**src/rtl/shift_sequencer.sv**
```systemverilog
// shift_sequencer: round-robin arbiter that steps one requester's word through a shared single-step shifter.
module shift_sequencer #(
  parameter int W  = 8,
  parameter int AW = 3
) (
  input  logic          clk,
  input  logic          rst_n,
  input  logic          req0_valid,
  output logic          req0_ready,
  input  logic [W-1:0]  req0_data,
  input  logic          req0_lr,
  input  logic [AW-1:0] req0_amt,
  input  logic          req1_valid,
  output logic          req1_ready,
  input  logic [W-1:0]  req1_data,
  input  logic          req1_lr,
  input  logic [AW-1:0] req1_amt,
  output logic [W-1:0]  sh_in,
  output logic          sh_lr,
  input  logic [W-1:0]  sh_out,
  output logic          res_valid,
  input  logic          res_ready,
  output logic [W-1:0]  res_data,
  output logic          res_id,
  output logic          busy
);
  typedef enum logic [1:0] {IDLE, RUN, DONE} state_t;
  state_t        state_q, state_d;
  logic [W-1:0]  acc_q, acc_d;
  logic [AW-1:0] cnt_q, cnt_d, amt;
  logic          dir_q, dir_d, id_q, id_d, last_q, last_d;
  logic          g0, g1, take;
  always_comb begin
    g1      = req1_valid & (~req0_valid | ~last_q);
    g0      = req0_valid & ~g1;
    take    = (state_q == IDLE) & (g0 | g1);
    amt     = g1 ? req1_amt : req0_amt;
    state_d = state_q;
    acc_d   = acc_q;
    cnt_d   = cnt_q;
    dir_d   = dir_q;
    id_d    = id_q;
    last_d  = last_q;
    if (take) begin
      acc_d   = g1 ? req1_data : req0_data;
      dir_d   = g1 ? req1_lr : req0_lr;
      cnt_d   = amt;
      id_d    = g1;
      last_d  = g1;
      state_d = (amt != '0) ? RUN : DONE;
    end else if (state_q == RUN) begin
      acc_d   = sh_out;
      cnt_d   = cnt_q - 1'b1;
      state_d = (cnt_q == AW'(1)) ? DONE : RUN;
    end else if (state_q == DONE && res_ready) begin
      state_d = IDLE;
    end
  end
  always_ff @(posedge clk or negedge rst_n) begin
    if (!rst_n) begin
      state_q <= IDLE;
      acc_q   <= '0;
      cnt_q   <= '0;
      dir_q   <= 1'b0;
      id_q    <= 1'b0;
      last_q  <= 1'b1;
    end else begin
      state_q <= state_d;
      acc_q   <= acc_d;
      cnt_q   <= cnt_d;
      dir_q   <= dir_d;
      id_q    <= id_d;
      last_q  <= last_d;
    end
  end
  // readies are gated by rst_n so nothing is offered while reset is held
  assign req0_ready = rst_n & (state_q == IDLE) & g0;
  assign req1_ready = rst_n & (state_q == IDLE) & g1;
  assign sh_in      = acc_q;
  assign sh_lr      = dir_q;
  assign res_valid  = state_q == DONE;
  assign res_data   = acc_q;
  assign res_id     = id_q;
  assign busy       = state_q != IDLE;
endmodule

```
**config.mk**
```make
export PLATFORM = asap7
export DESIGN_NAME = shift_sequencer
export DESIGN_NICKNAME = d
export VERILOG_FILES = /design/src/rtl/shift_sequencer.sv
export SDC_FILE = /design/constraint.sdc
export NUM_CORES = 1
export LEC_CHECK = 0
export ABC_AREA = 1
export BUFFER_PORTS_ARGS = -buffer_cell BUFx2_ASAP7_75t_R
export CORE_MARGIN = 1.5
export CORE_UTILIZATION = 52
export CORNER = BC
export DETAILED_ROUTE_END_ITERATION = 8
export HOLD_SLACK_MARGIN = 10.0
export PLACE_DENSITY = 0.86
export SYNTH_ARGS = -nofsm -noshare
export SYNTH_HDL_FRONTEND = slang
export SYNTH_SLANG_ARGS = --single-unit
```
**constraint.sdc**
```tcl
# times in ps, capacitances in fF
create_clock -name clk -period 490 [get_ports clk]
set_input_delay 49 -clock clk [delete_from_list [all_inputs] [get_ports clk]]
set_output_delay 49 -clock clk [all_outputs]
set_load 1 [all_outputs]
```
==> results of run 1 <==
-- power groups by stage --
stage | registers (uW) | clock network, uW | logic [uW]
after detailed placement | 110 | 0 | 259
after global placement | 110 | 0 | 255
after CTS | 109 | 23.7 | 260
after global routing | 110 | 24.8 | 272
final | 109 | 23.6 | 258
after floorplan | 108 | 0 | 214
-- path summary, 6_finish.rpt --
path,startpoint,to,depth (start not counted)
setup reg to reg,state_q[1]$_DFFE_PN0P_,res_data[5]$_DFFE_PN0P_,6
hold / removal,rst_n,state_q[0]$_DFFE_PN0P_,1
min in group clk,req0_data[2],res_data[2]$_DFFE_PN0P_,3
max in group asynchronous,rst_n,last_q$_DFFE_PN1P_,1
hold reg to reg,res_id$_DFFE_PN0P_,res_id$_DFFE_PN0P_,2
setup / recovery,state_q[1]$_DFFE_PN0P_,res_data[5]$_DFFE_PN0P_,6
-- synthesized netlist by cell type, drive strengths merged (2+ instances only) --
library cell and n:
DFFASRHQN 16, AOI21 13, NOR2 16, OAI21 20, INV 26, BUF 12
AND2 6, AO21 5, AND3 2, OA21 8, NAND2 12
-- flip-flops by register name, summed over array words and instances (netlist names) --
register  cells
cnt_q         3
last_q        1
res_data      8
res_id        1
state_q       2
sh_lr         1
-- per-layer routing --
metal  part of all wire [%]  track usage (%)  vias up
M7                        0                0        -
M6                        0                0        0
M1                        -                -      557
M4                      9.6             2.18       42
M5                      9.9             3.72        0
M3                       47             12.9       97
M2                       34             12.5      727
-- layout make-up --
type,instances,area (um2)
clock buffers,3,0.219
fillers,177,8.24
inverters,26,1.18
multi-input cells,87,9.11
flip-flops and latches,16,6.07
well taps,40,1.17
tie cells,16,0.700
repair buffers,58,4.23
-- layout by cell type (no fill, tap or decap), drive strengths merged --
cell       Yosys  layout
AND5           1       1
TIEHI          1      16
NAND2         12      12
BUF           12      61
AOI21         13      13
OAI21         20      20
AO21           5       5
AND3           2       2
AOI211         1       1
NOR2          16      16
AOI22          1       1
DFFASRHQN     16      16
OA21           8       8
OA22           1       1
INV           26      26
AND2           6       6
NAND3          1       1
-- critical path, delay by kind of cell (launching register included) --
family                 cells  cell delay (ps)
AOI/OAI and AO/OA          2               52
buffers and inverters      1               47
DFF                        1               59
and+or+nand+nor            3               70
-- kinds of logic after synthesis --
group                  after synthesis  synth area share, %
AOI/OAI and AO/OA                   49                 32.2
buffers and inverters               38                 12.0
DFF                                 16                 35.0
other                                1                0.253
and+or+nand+nor                     38                 20.5
-- through the flow --
| stage | instance area [um2] | setup slack (ps) | hold WS (ps) | utilization (%) | instances |
|---|---|---|---|---|---|
| 2_1_floorplan | 18.0 | 304 | 23.2 | - | 157 |
| 3_3_place_gp | 22.5 | 248 | 47.1 | 72.6 | 243 |
| 3_5_place_dp | 22.5 | 243 | 48.4 | 72.6 | 243 |
| 4_1_cts | 22.7 | 245 | 22.0 | 73.3 | 246 |
| 5_1_grt | 22.7 | 234 | 20.8 | 73.3 | 246 |
| 6_report | 22.7 | 245 | 20.8 | 73.3 | 246 |
==> impl_results.md, run 1 <==
* Number of sinks driven by the clock tree at 16
* Final Hold Fails at 0
* DR DRC count at 0
* Portion of total power attributed to sequential cells at 27.9%
* Worst path slowest cell: DFFASRHQNx1_ASAP7_75t_R
* Floorplan Core Area at ~31 um2
* Critical path fanouts, max at 16
* Routed length on M4 at between 30 and 40 um
* Switching power at between 150 and 200 uW
* Library cell with the largest summed area after synthesis: DFFASRHQNx1_ASAP7_75t_R
* Worst rel slew slack at 72.1%
* Worst min path class: input port to async pin
* Startpoint types: register
* Proportion of layout cells with a drive suffix above 1 at approximately two fifths
* Count of distinct cell types in the synthesized netlist at 21
* Routed via count at around 1400
* Pwr Total at slightly below 400 uW
* Weighted congestion at the end of routability-driven global placement at 0.486
* Number of clock buffers inserted by TritonCTS at 3
* Count of H-tree levels built during CTS at 1
* Crit path required time at 510 ps
* Gate power share at about 66%
* Grt ovf at 0
* Clock root buffer: BUFx2_ASAP7_75t_R
* CTS resizes at 0
* Global-route usage over all layers at roughly 6.4%
* Area growth, synth to finish at 31.0%
* Maximum Capacitance Violations at 0
* Leakage power at 0.0105 uW
* Worst clock skew at between 2 and 3 ps
* Largest voltage drop on the vdd net at 8.08 mV
* Ys flop type: DFFASRHQNx1_ASAP7_75t_R
* Maximum number of pins on one net before global-route repair at 19
* Worst setup EP type: register
* Post-CTS setup buffer count at 0
* First-pass GRT wire length at roughly 640 um
* Initial standard-cell utilization of the core at approximately 56%
* # diodes at 0
* Run status: completed
* Share of the cycle needed by the critical path after routing at about half
* Insertion delay to the later sink of the worst-skew pair at approximately 32 ps
* Mean cell area of the mapped netlist at approximately 0.12 um2
* Die height at between 8 and 9 um
* Average routed wire per standard cell at about 1.6 um
* Netlist area before placement at 17.3 um2
* Net total in the final layout at 245
* Async SR Flop Fraction at 100%
* Count of standard-cell rows at 20
* Synth top area share at between 30% and 40%
* Die footprint at slightly below 80 um2
* Max Buffers Root-to-Sink at 2
* Clock tree from TritonCTS: done
* Ports placed on the boundary at ~60
* Clock transition at the register clock pins on the worst setup and hold paths after CTS at slightly below 20 ps
* Via count of the first global-routing pass at between 1000 and 1500
* PwrDens at 17200 nW/um2
* Number of synthesized register bits at 16
* Internal power contribution at about 210 uW
* Number of nets with antenna violations after detailed routing at 0
* Total Wirelength at 395 um
* Hold_buf cts at 0
* Horizontal die dimension at 8.77 um
* Switching portion of total power at 47.1%
* Via-per-instance ratio at between 5 and 6
* Delay of the slowest cell on the worst path at between 50 and 60 ps
* Post-layout minimum cycle time at 245 ps
* FF-to-FF setup slack at about 250 ps
* Cell count after synthesis at approximately 140
* Data arrival, critical path at between 200 and 300 ps
* Count of routing violations after the opening detailed-route iteration at 11
* Top cells by area in the synthesized netlist: DFFASRHQNx1_ASAP7_75t_R, OAI21x1_ASAP7_75t_R, AOI21x1_ASAP7_75t_R
* Final-report setup violation count at 0
* WL M2 at ~130 um
* Share of power burned in the clock network at between 6 and 7%
* Sequential fraction of the synthesis area at a little over a third
* Category of the critical setup timing path: register to register
* Half-perimeter wire length after detailed placement at roughly 330 um
* Final max-slew violation count at 0
* Number of input and output port buffers inserted at a little under 60
* M3 WL post-DR at around 180 um
* Warnings, synthesis at 1
* Unrepaired setup endpoints after global routing: false
* F_max at 4080 MHz
* Cell-by-cell trace of the critical path: NAND2x2 -> AOI21x1 -> INVx2 -> NAND2x2 -> NOR2x1 -> AOI21x1
* Worst Max-Slew Pin Slew at between 80 and 90 ps
* Setup TNS Final at 0 ps
* First-pass iteration count of the detailed router at 2
Note: power is estimated with default switching activity, not from simulation.
==> run 2, diff against run 1 <==
Settings changed: CORE_UTILIZATION 52 to 44, PLACE_DENSITY 0.86 to 0.78.
Clock period 490 ps to 205 ps, I/O delays scaled along.
==> impl_results.md, run 2 (synthesized netlist as in run 1, its figures left out) <==
* Data arrival, critical path at 219 ps
* Run status: completed
* Share of the cycle needed by the critical path after routing at a little over nine tenths
* Hold Path End: res_data[4]$_DFFE_PN0P_
* Cell depth of the worst min-delay path at 4
* Critical path fanouts, max at 10
* WL M2 at between 150 and 200 um
* Length in cells of the worst reg-to-reg path at 7
* Insertion delay to the later sink of the worst-skew pair at 32 ps
* Clock transition at the register clock pins on the worst setup and hold paths after CTS at approximately 20 ps
* DR DRC count at 0
* Half-perimeter wire length after detailed placement at 355 um
* Via count of the first global-routing pass at 1511
* Global-route usage over all layers at around 6.6%
* Number of nets with antenna violations after detailed routing at 0
* Worst rel slew slack at 83.4%
* Die height at slightly above 9 um
* Average routed wire per standard cell at 1.66 um
* Startpoint types: register
* First-pass iteration count of the detailed router at 2
* Proportion of layout cells with a drive suffix above 1 at 45.5%
* Ports placed on the boundary at about 60
* Cell-by-cell trace of the critical path: INVx1 -> NOR2x1 -> INVx3 -> NAND2x2 -> NOR2x1 -> AOI21x1 -> BUFx2
* Crit Reg-Reg Endpoint: res_data[3]$_DFFE_PN0P_
* Clock tree from TritonCTS: done
* Number of clock buffers inserted by TritonCTS at 3
* Worst clock skew at between 2 and 2.5 ps
* Largest voltage drop on the vdd net at roughly 9.7 mV
* Worst min path class: input port to register
* Worst setup EP type: register
* Clock root buffer: BUFx2_ASAP7_75t_R
* Leakage power at roughly 0.012 uW
* Count of standard-cell rows at 22
* FF-to-FF setup slack at 6 ps
* Horizontal die dimension at 9.27 um
* Final-report setup violation count at 0
* Worst Max-Slew Pin Slew at 53.1 ps
* Final max-slew violation count at 0
* Worst path slowest cell: DFFASRHQNx1_ASAP7_75t_R
* Grt ovf at 0
* Unrepaired setup endpoints after global routing: false
* Largest register FFs at 8
* Count of routing violations after the opening detailed-route iteration at 42
* Routed length on M4 at ~52 um
* Buf/Inv on CP at 3
* Weighted congestion at the end of routability-driven global placement at 0.511
* PwrDens at ~41000 nW/um2
* Number of sinks driven by the clock tree at 16
* Maximum number of pins on one net before global-route repair at 16
* Initial standard-cell utilization of the core at between 40% and 50%
* Post-CTS setup buffer count at 0
* Setup TNS Final at 0 ps
* Crit path required time at about 230 ps
* Final Hold Fails at 0
* Maximum Capacitance Violations at 0
* Commonest non-fill, non-tap cell in the layout: BUFx2_ASAP7_75t_R
* Floorplan Core Area at roughly 37 um2
* Startpoint of the most critical hold path: sh_out[4]
* Die footprint at between 80 and 90 um2
* RR Startpoint: state_q[1]$_DFFE_PN0P_
* Max Buffers Root-to-Sink at 2
* Pwr Total at between 1000 and 1500 uW
* Leading cell types in the layout, fill and taps excluded: BUFx2_ASAP7_75t_R, INVx1_ASAP7_75t_R, OAI21x1_ASAP7_75t_R
* Total Wirelength at 457 um
* Via-per-instance ratio at between 5 and 6
* F_max at a little over 5000 MHz
* Most repeated library cell on the critical path: NOR2x1_ASAP7_75t_R
* Gate family responsible for the most delay along the worst path: simple AND/OR/NAND/NOR gates
* Count of H-tree levels built during CTS at 1
* M3 WL post-DR at roughly 200 um
* First-pass GRT wire length at between 700 and 800 um
* Delay of the slowest cell on the worst path at roughly 60 ps
* Net total in the final layout at 270
* # diodes at 0
* Number of input and output port buffers inserted at 58
* Routed via count at roughly 1600
* Post-layout minimum cycle time at 199 ps
* Area growth, synth to finish at 43.1%
* Category of the critical setup timing path: register to register
## run 2: changes by cell type in the layout (fill, tap and decap cells not counted), sizes merged
cell,previous run,this run
BUF,61,86
## run 2: power breakdown
part / switching (uW) / total, uW / internal (uW)
clock network: 36.4 / 56.4 / 20.0
logic: 387 / 707 / 320
registers: 43.0 / 260 / 217
## run 2: stage by stage
step / setup WS [ps] / area [um2] / instances / hold slack [ps] / utilization, %
after global routing: 0.778 / 24.8 / 275 / 12.0 / 67.1
after detailed placement: 16.4 / 23.1 / 252 / 29.0 / 62.5
final: 6.22 / 24.8 / 275 / 13.0 / 67.1
after global placement: 21.8 / 23.1 / 252 / 28.5 / 62.5
after floorplan: 27.8 / 18.0 / 157 / -5.29 / -
after CTS: 7.48 / 24.7 / 275 / 12.6 / 67.1
## run 2: worst reg2reg max path, stage delays in order, from the launching register on
cell                     delay (ps)
DFFASRHQNx1_ASAP7_75t_R          59
INVx1_ASAP7_75t_R                16
NOR2x1_ASAP7_75t_R               24
INVx3_ASAP7_75t_R                18
NAND2x2_ASAP7_75t_R              29
NOR2x1_ASAP7_75t_R               17
AOI21x1_ASAP7_75t_R              11
BUFx2_ASAP7_75t_R                14
## run 2: what timing repair did
item | CTS | global route
hold buffers | 20 | 0
endpoints found under the hold margin | 24 | 0
setup endpoints to repair | 0 | 1
gates resized for setup | 0 | 1
## run 2: cell type report
| class | count | area [um2] |
|---|---|---|
| tap | 44 | 1.28 |
| multi-input combinational | 87 | 9.11 |
| sequential | 16 | 6.07 |
| clock buffer | 3 | 0.219 |
| fill | 192 | 12.1 |
| inverter | 26 | 1.20 |
| timing repair buffer | 83 | 6.18 |
| tie | 16 | 0.700 |
## run 2: routing by layer
| metal | vias up | GRT usage [%] | part of all wire (%) |
|---|---|---|---|
| M4 | 20 | 2.81 | 11 |
| M3 | 108 | 12.5 | 44 |
| M7 | - | 0 | 0 |
| M6 | 0 | 0 | 0 |
| M2 | 843 | 14.8 | 40 |
| M1 | 607 | - | - |
| M5 | 0 | 2.24 | 3.9 |
## run 2: worst max path at each step
stage | from | to | slack, ps | cells past startpoint
floorplan | state_q[1]$_DFFE_PN0P_ | cnt_q[1]$_DFFE_PN0P_ | 28 | 6
global placement | state_q[0]$_DFFE_PN0P_ | cnt_q[1]$_DFFE_PN0P_ | 22 | 6
detailed placement | state_q[0]$_DFFE_PN0P_ | cnt_q[1]$_DFFE_PN0P_ | 16 | 6
CTS | state_q[1]$_DFFE_PN0P_ | res_data[5]$_DFFE_PN0P_ | 7 | 7
global route | state_q[1]$_DFFE_PN0P_ | res_data[3]$_DFFE_PN0P_ | 0.8 | 7
finish | state_q[1]$_DFFE_PN0P_ | res_data[3]$_DFFE_PN0P_ | 6 | 7
==> run 3, diff against run 2 <==
Settings changed: MAX_ROUTING_LAYER from default to M5.
==> impl_results.md, run 3 (synthesized netlist as in run 1, its figures left out) <==
* Run status: completed
* Maximum number of pins on one net before global-route repair at 16
* Share of the cycle needed by the critical path after routing at 96.1%
* Proportion of layout cells with a drive suffix above 1 at 45.7%
* Reg area at 6.07 um2
* Post-layout minimum cycle time at 197 ps
* Clock transition at the register clock pins on the worst setup and hold paths after CTS at 21 ps
* Die height at just over 9 um
* Weighted congestion at the end of routability-driven global placement at roughly 0.57
* Routed via count at roughly 1500
* First-pass iteration count of the detailed router at 2
* Worst min path class: input port to register
* Final Hold Fails at 0
* Number of sinks driven by the clock tree at 16
* Worst setup EP type: register
* First-pass GRT wire length at between 700 and 800 um
* Final-report setup violation count at 0
* Count of H-tree levels built during CTS at 1
* Grt ovf at 0
* Worst clock skew at 2.66 ps
* Total area of multi-input combinational cells at 9.11 um2
* Insertion delay to the later sink of the worst-skew pair at approximately 32 ps
* Filler cell count at about 210
* Startpoint types: register
* Final max-slew violation count at 0
* Unrepaired setup endpoints after global routing: false
* DR DRC count at 0
* Category of the critical setup timing path: register to register
* # diodes at 0
* Finished Cell Area at roughly 25 um2
* Critical path fanouts, max at 11
* Horizontal die dimension at between 9 and 10 um
* Via-per-instance ratio at approximately 5.6
* Global-route usage over all layers at a little under 9%
* Leading cell types in the layout, fill and taps excluded: BUFx2_ASAP7_75t_R, INVx1_ASAP7_75t_R, OAI21x1_ASAP7_75t_R
* Data arrival, critical path at roughly 220 ps
* Initial standard-cell utilization of the core at 46.9%
* PwrDens at approximately 41000 nW/um2
* Largest register FFs at 8
* Clock tree from TritonCTS: done
* Number of nets with antenna violations after detailed routing at 0
* Number of input and output port buffers inserted at 58
* Largest voltage drop on the vdd net at just under 10 mV
* F_max at a little over 5000 MHz
* Commonest non-fill, non-tap cell in the layout: BUFx2_ASAP7_75t_R
* Leakage power at around 0.012 uW
* Count of routing violations after the opening detailed-route iteration at 33
* Total Wirelength at between 400 and 500 um
* Net total in the final layout at roughly 270
* Clock root buffer: BUFx2_ASAP7_75t_R
* Placed Instance Area at roughly 23 um2
* Number of clock buffers inserted by TritonCTS at 3
* Ports placed on the boundary at 59
* Area growth, synth to finish at 43.5%
* Via count of the first global-routing pass at about 1500
* Average routed wire per standard cell at about 1.6 um
* Max Buffers Root-to-Sink at 2
* Worst rel slew slack at roughly 84%
* CTS resizes at 0
* Floorplan Core Area at between 30 and 40 um2
* Half-perimeter wire length after detailed placement at 357 um
* Crit path required time at 224 ps
* Count of standard-cell rows at 22
* Die footprint at ~86 um2
* Worst Max-Slew Pin Slew at between 50 and 60 ps
* Setup TNS Final at 0 ps
* Maximum Capacitance Violations at 0
run 3: power breakdown:
part | internal (uW) | total, uW | switching, uW
sequential | 217 | 260 | 43.5
clock | 20.0 | 55.8 | 35.8
combinational | 327 | 714 | 387
total | 564 | 1030 | 467
run 3: layout make-up:
cell class                      instances  share of cell area, %
Sequential cell                        16                   24.4
Tie cell                               16                   2.82
Inverter                               26                   4.76
Multi-Input combinational cell         87                   36.7
Clock buffer                            3                  0.881
Timing Repair Buffer                   84                   25.2
Tap cell                               44                   5.17
run 3: worst max-delay path, cell delays in order, from the launching register on:
cell and delay (ps):
DFFASRHQNx1_ASAP7_75t_R 60, NAND2x2_ASAP7_75t_R 13, AOI21x1_ASAP7_75t_R 15, INVx2_ASAP7_75t_R 22, NAND2x2_ASAP7_75t_R 32, NOR2x1_ASAP7_75t_R 15, AOI21x1_ASAP7_75t_R 10, BUFx2_ASAP7_75t_R 14
run 3: final timing paths:
| check | from | endpoint | slack [ps] | cells after the start |
|---|---|---|---|---|
| min | req0_data[0] | res_data[0]$_DFFE_PN0P_ | 13 | 4 |
| max | state_q[1]$_DFFE_PN0P_ | res_data[2]$_DFFE_PN0P_ | 8 | 7 |
| max reg2reg | state_q[1]$_DFFE_PN0P_ | res_data[2]$_DFFE_PN0P_ | 8 | 7 |
| max in group asynchronous | rst_n | cnt_q[0]$_DFFE_PN0P_ | 146 | 5 |
| min reg2reg | res_id$_DFFE_PN0P_ | res_id$_DFFE_PN0P_ | 48 | 2 |
| min in group asynchronous | rst_n | last_q$_DFFE_PN1P_ | 15 | 4 |
run 3: per-layer routing:
layer	up-vias	track usage, %	wire, um
M1	609	-	-
M2	789	16.0	188
M3	127	12.1	192
M4	17	2.44	53
M5	0	2.24	18
M6	0	-	0
M7	-	-	0
run 3: through the flow:
stage	worst slack, ps	total power (uW)	hold WS (ps)	util (%)	std cells
6_report	7.97	1030	13.3	67.3	276
5_1_grt	0.00934	1080	12.1	67.3	276
4_1_cts	7.77	1030	12.8	67.1	275
3_5_place_dp	16.9	911	29.1	62.5	252
3_3_place_gp	21.8	900	28.5	62.5	252
2_1_floorplan	27.8	770	-5.29	-	157
run 3: timing repair:
action,4_1_cts,5_1_grt
setup endpoints to repair,0,3
hold buffers,20,0
endpoints found under the hold margin,24,0
setup buffers,0,1
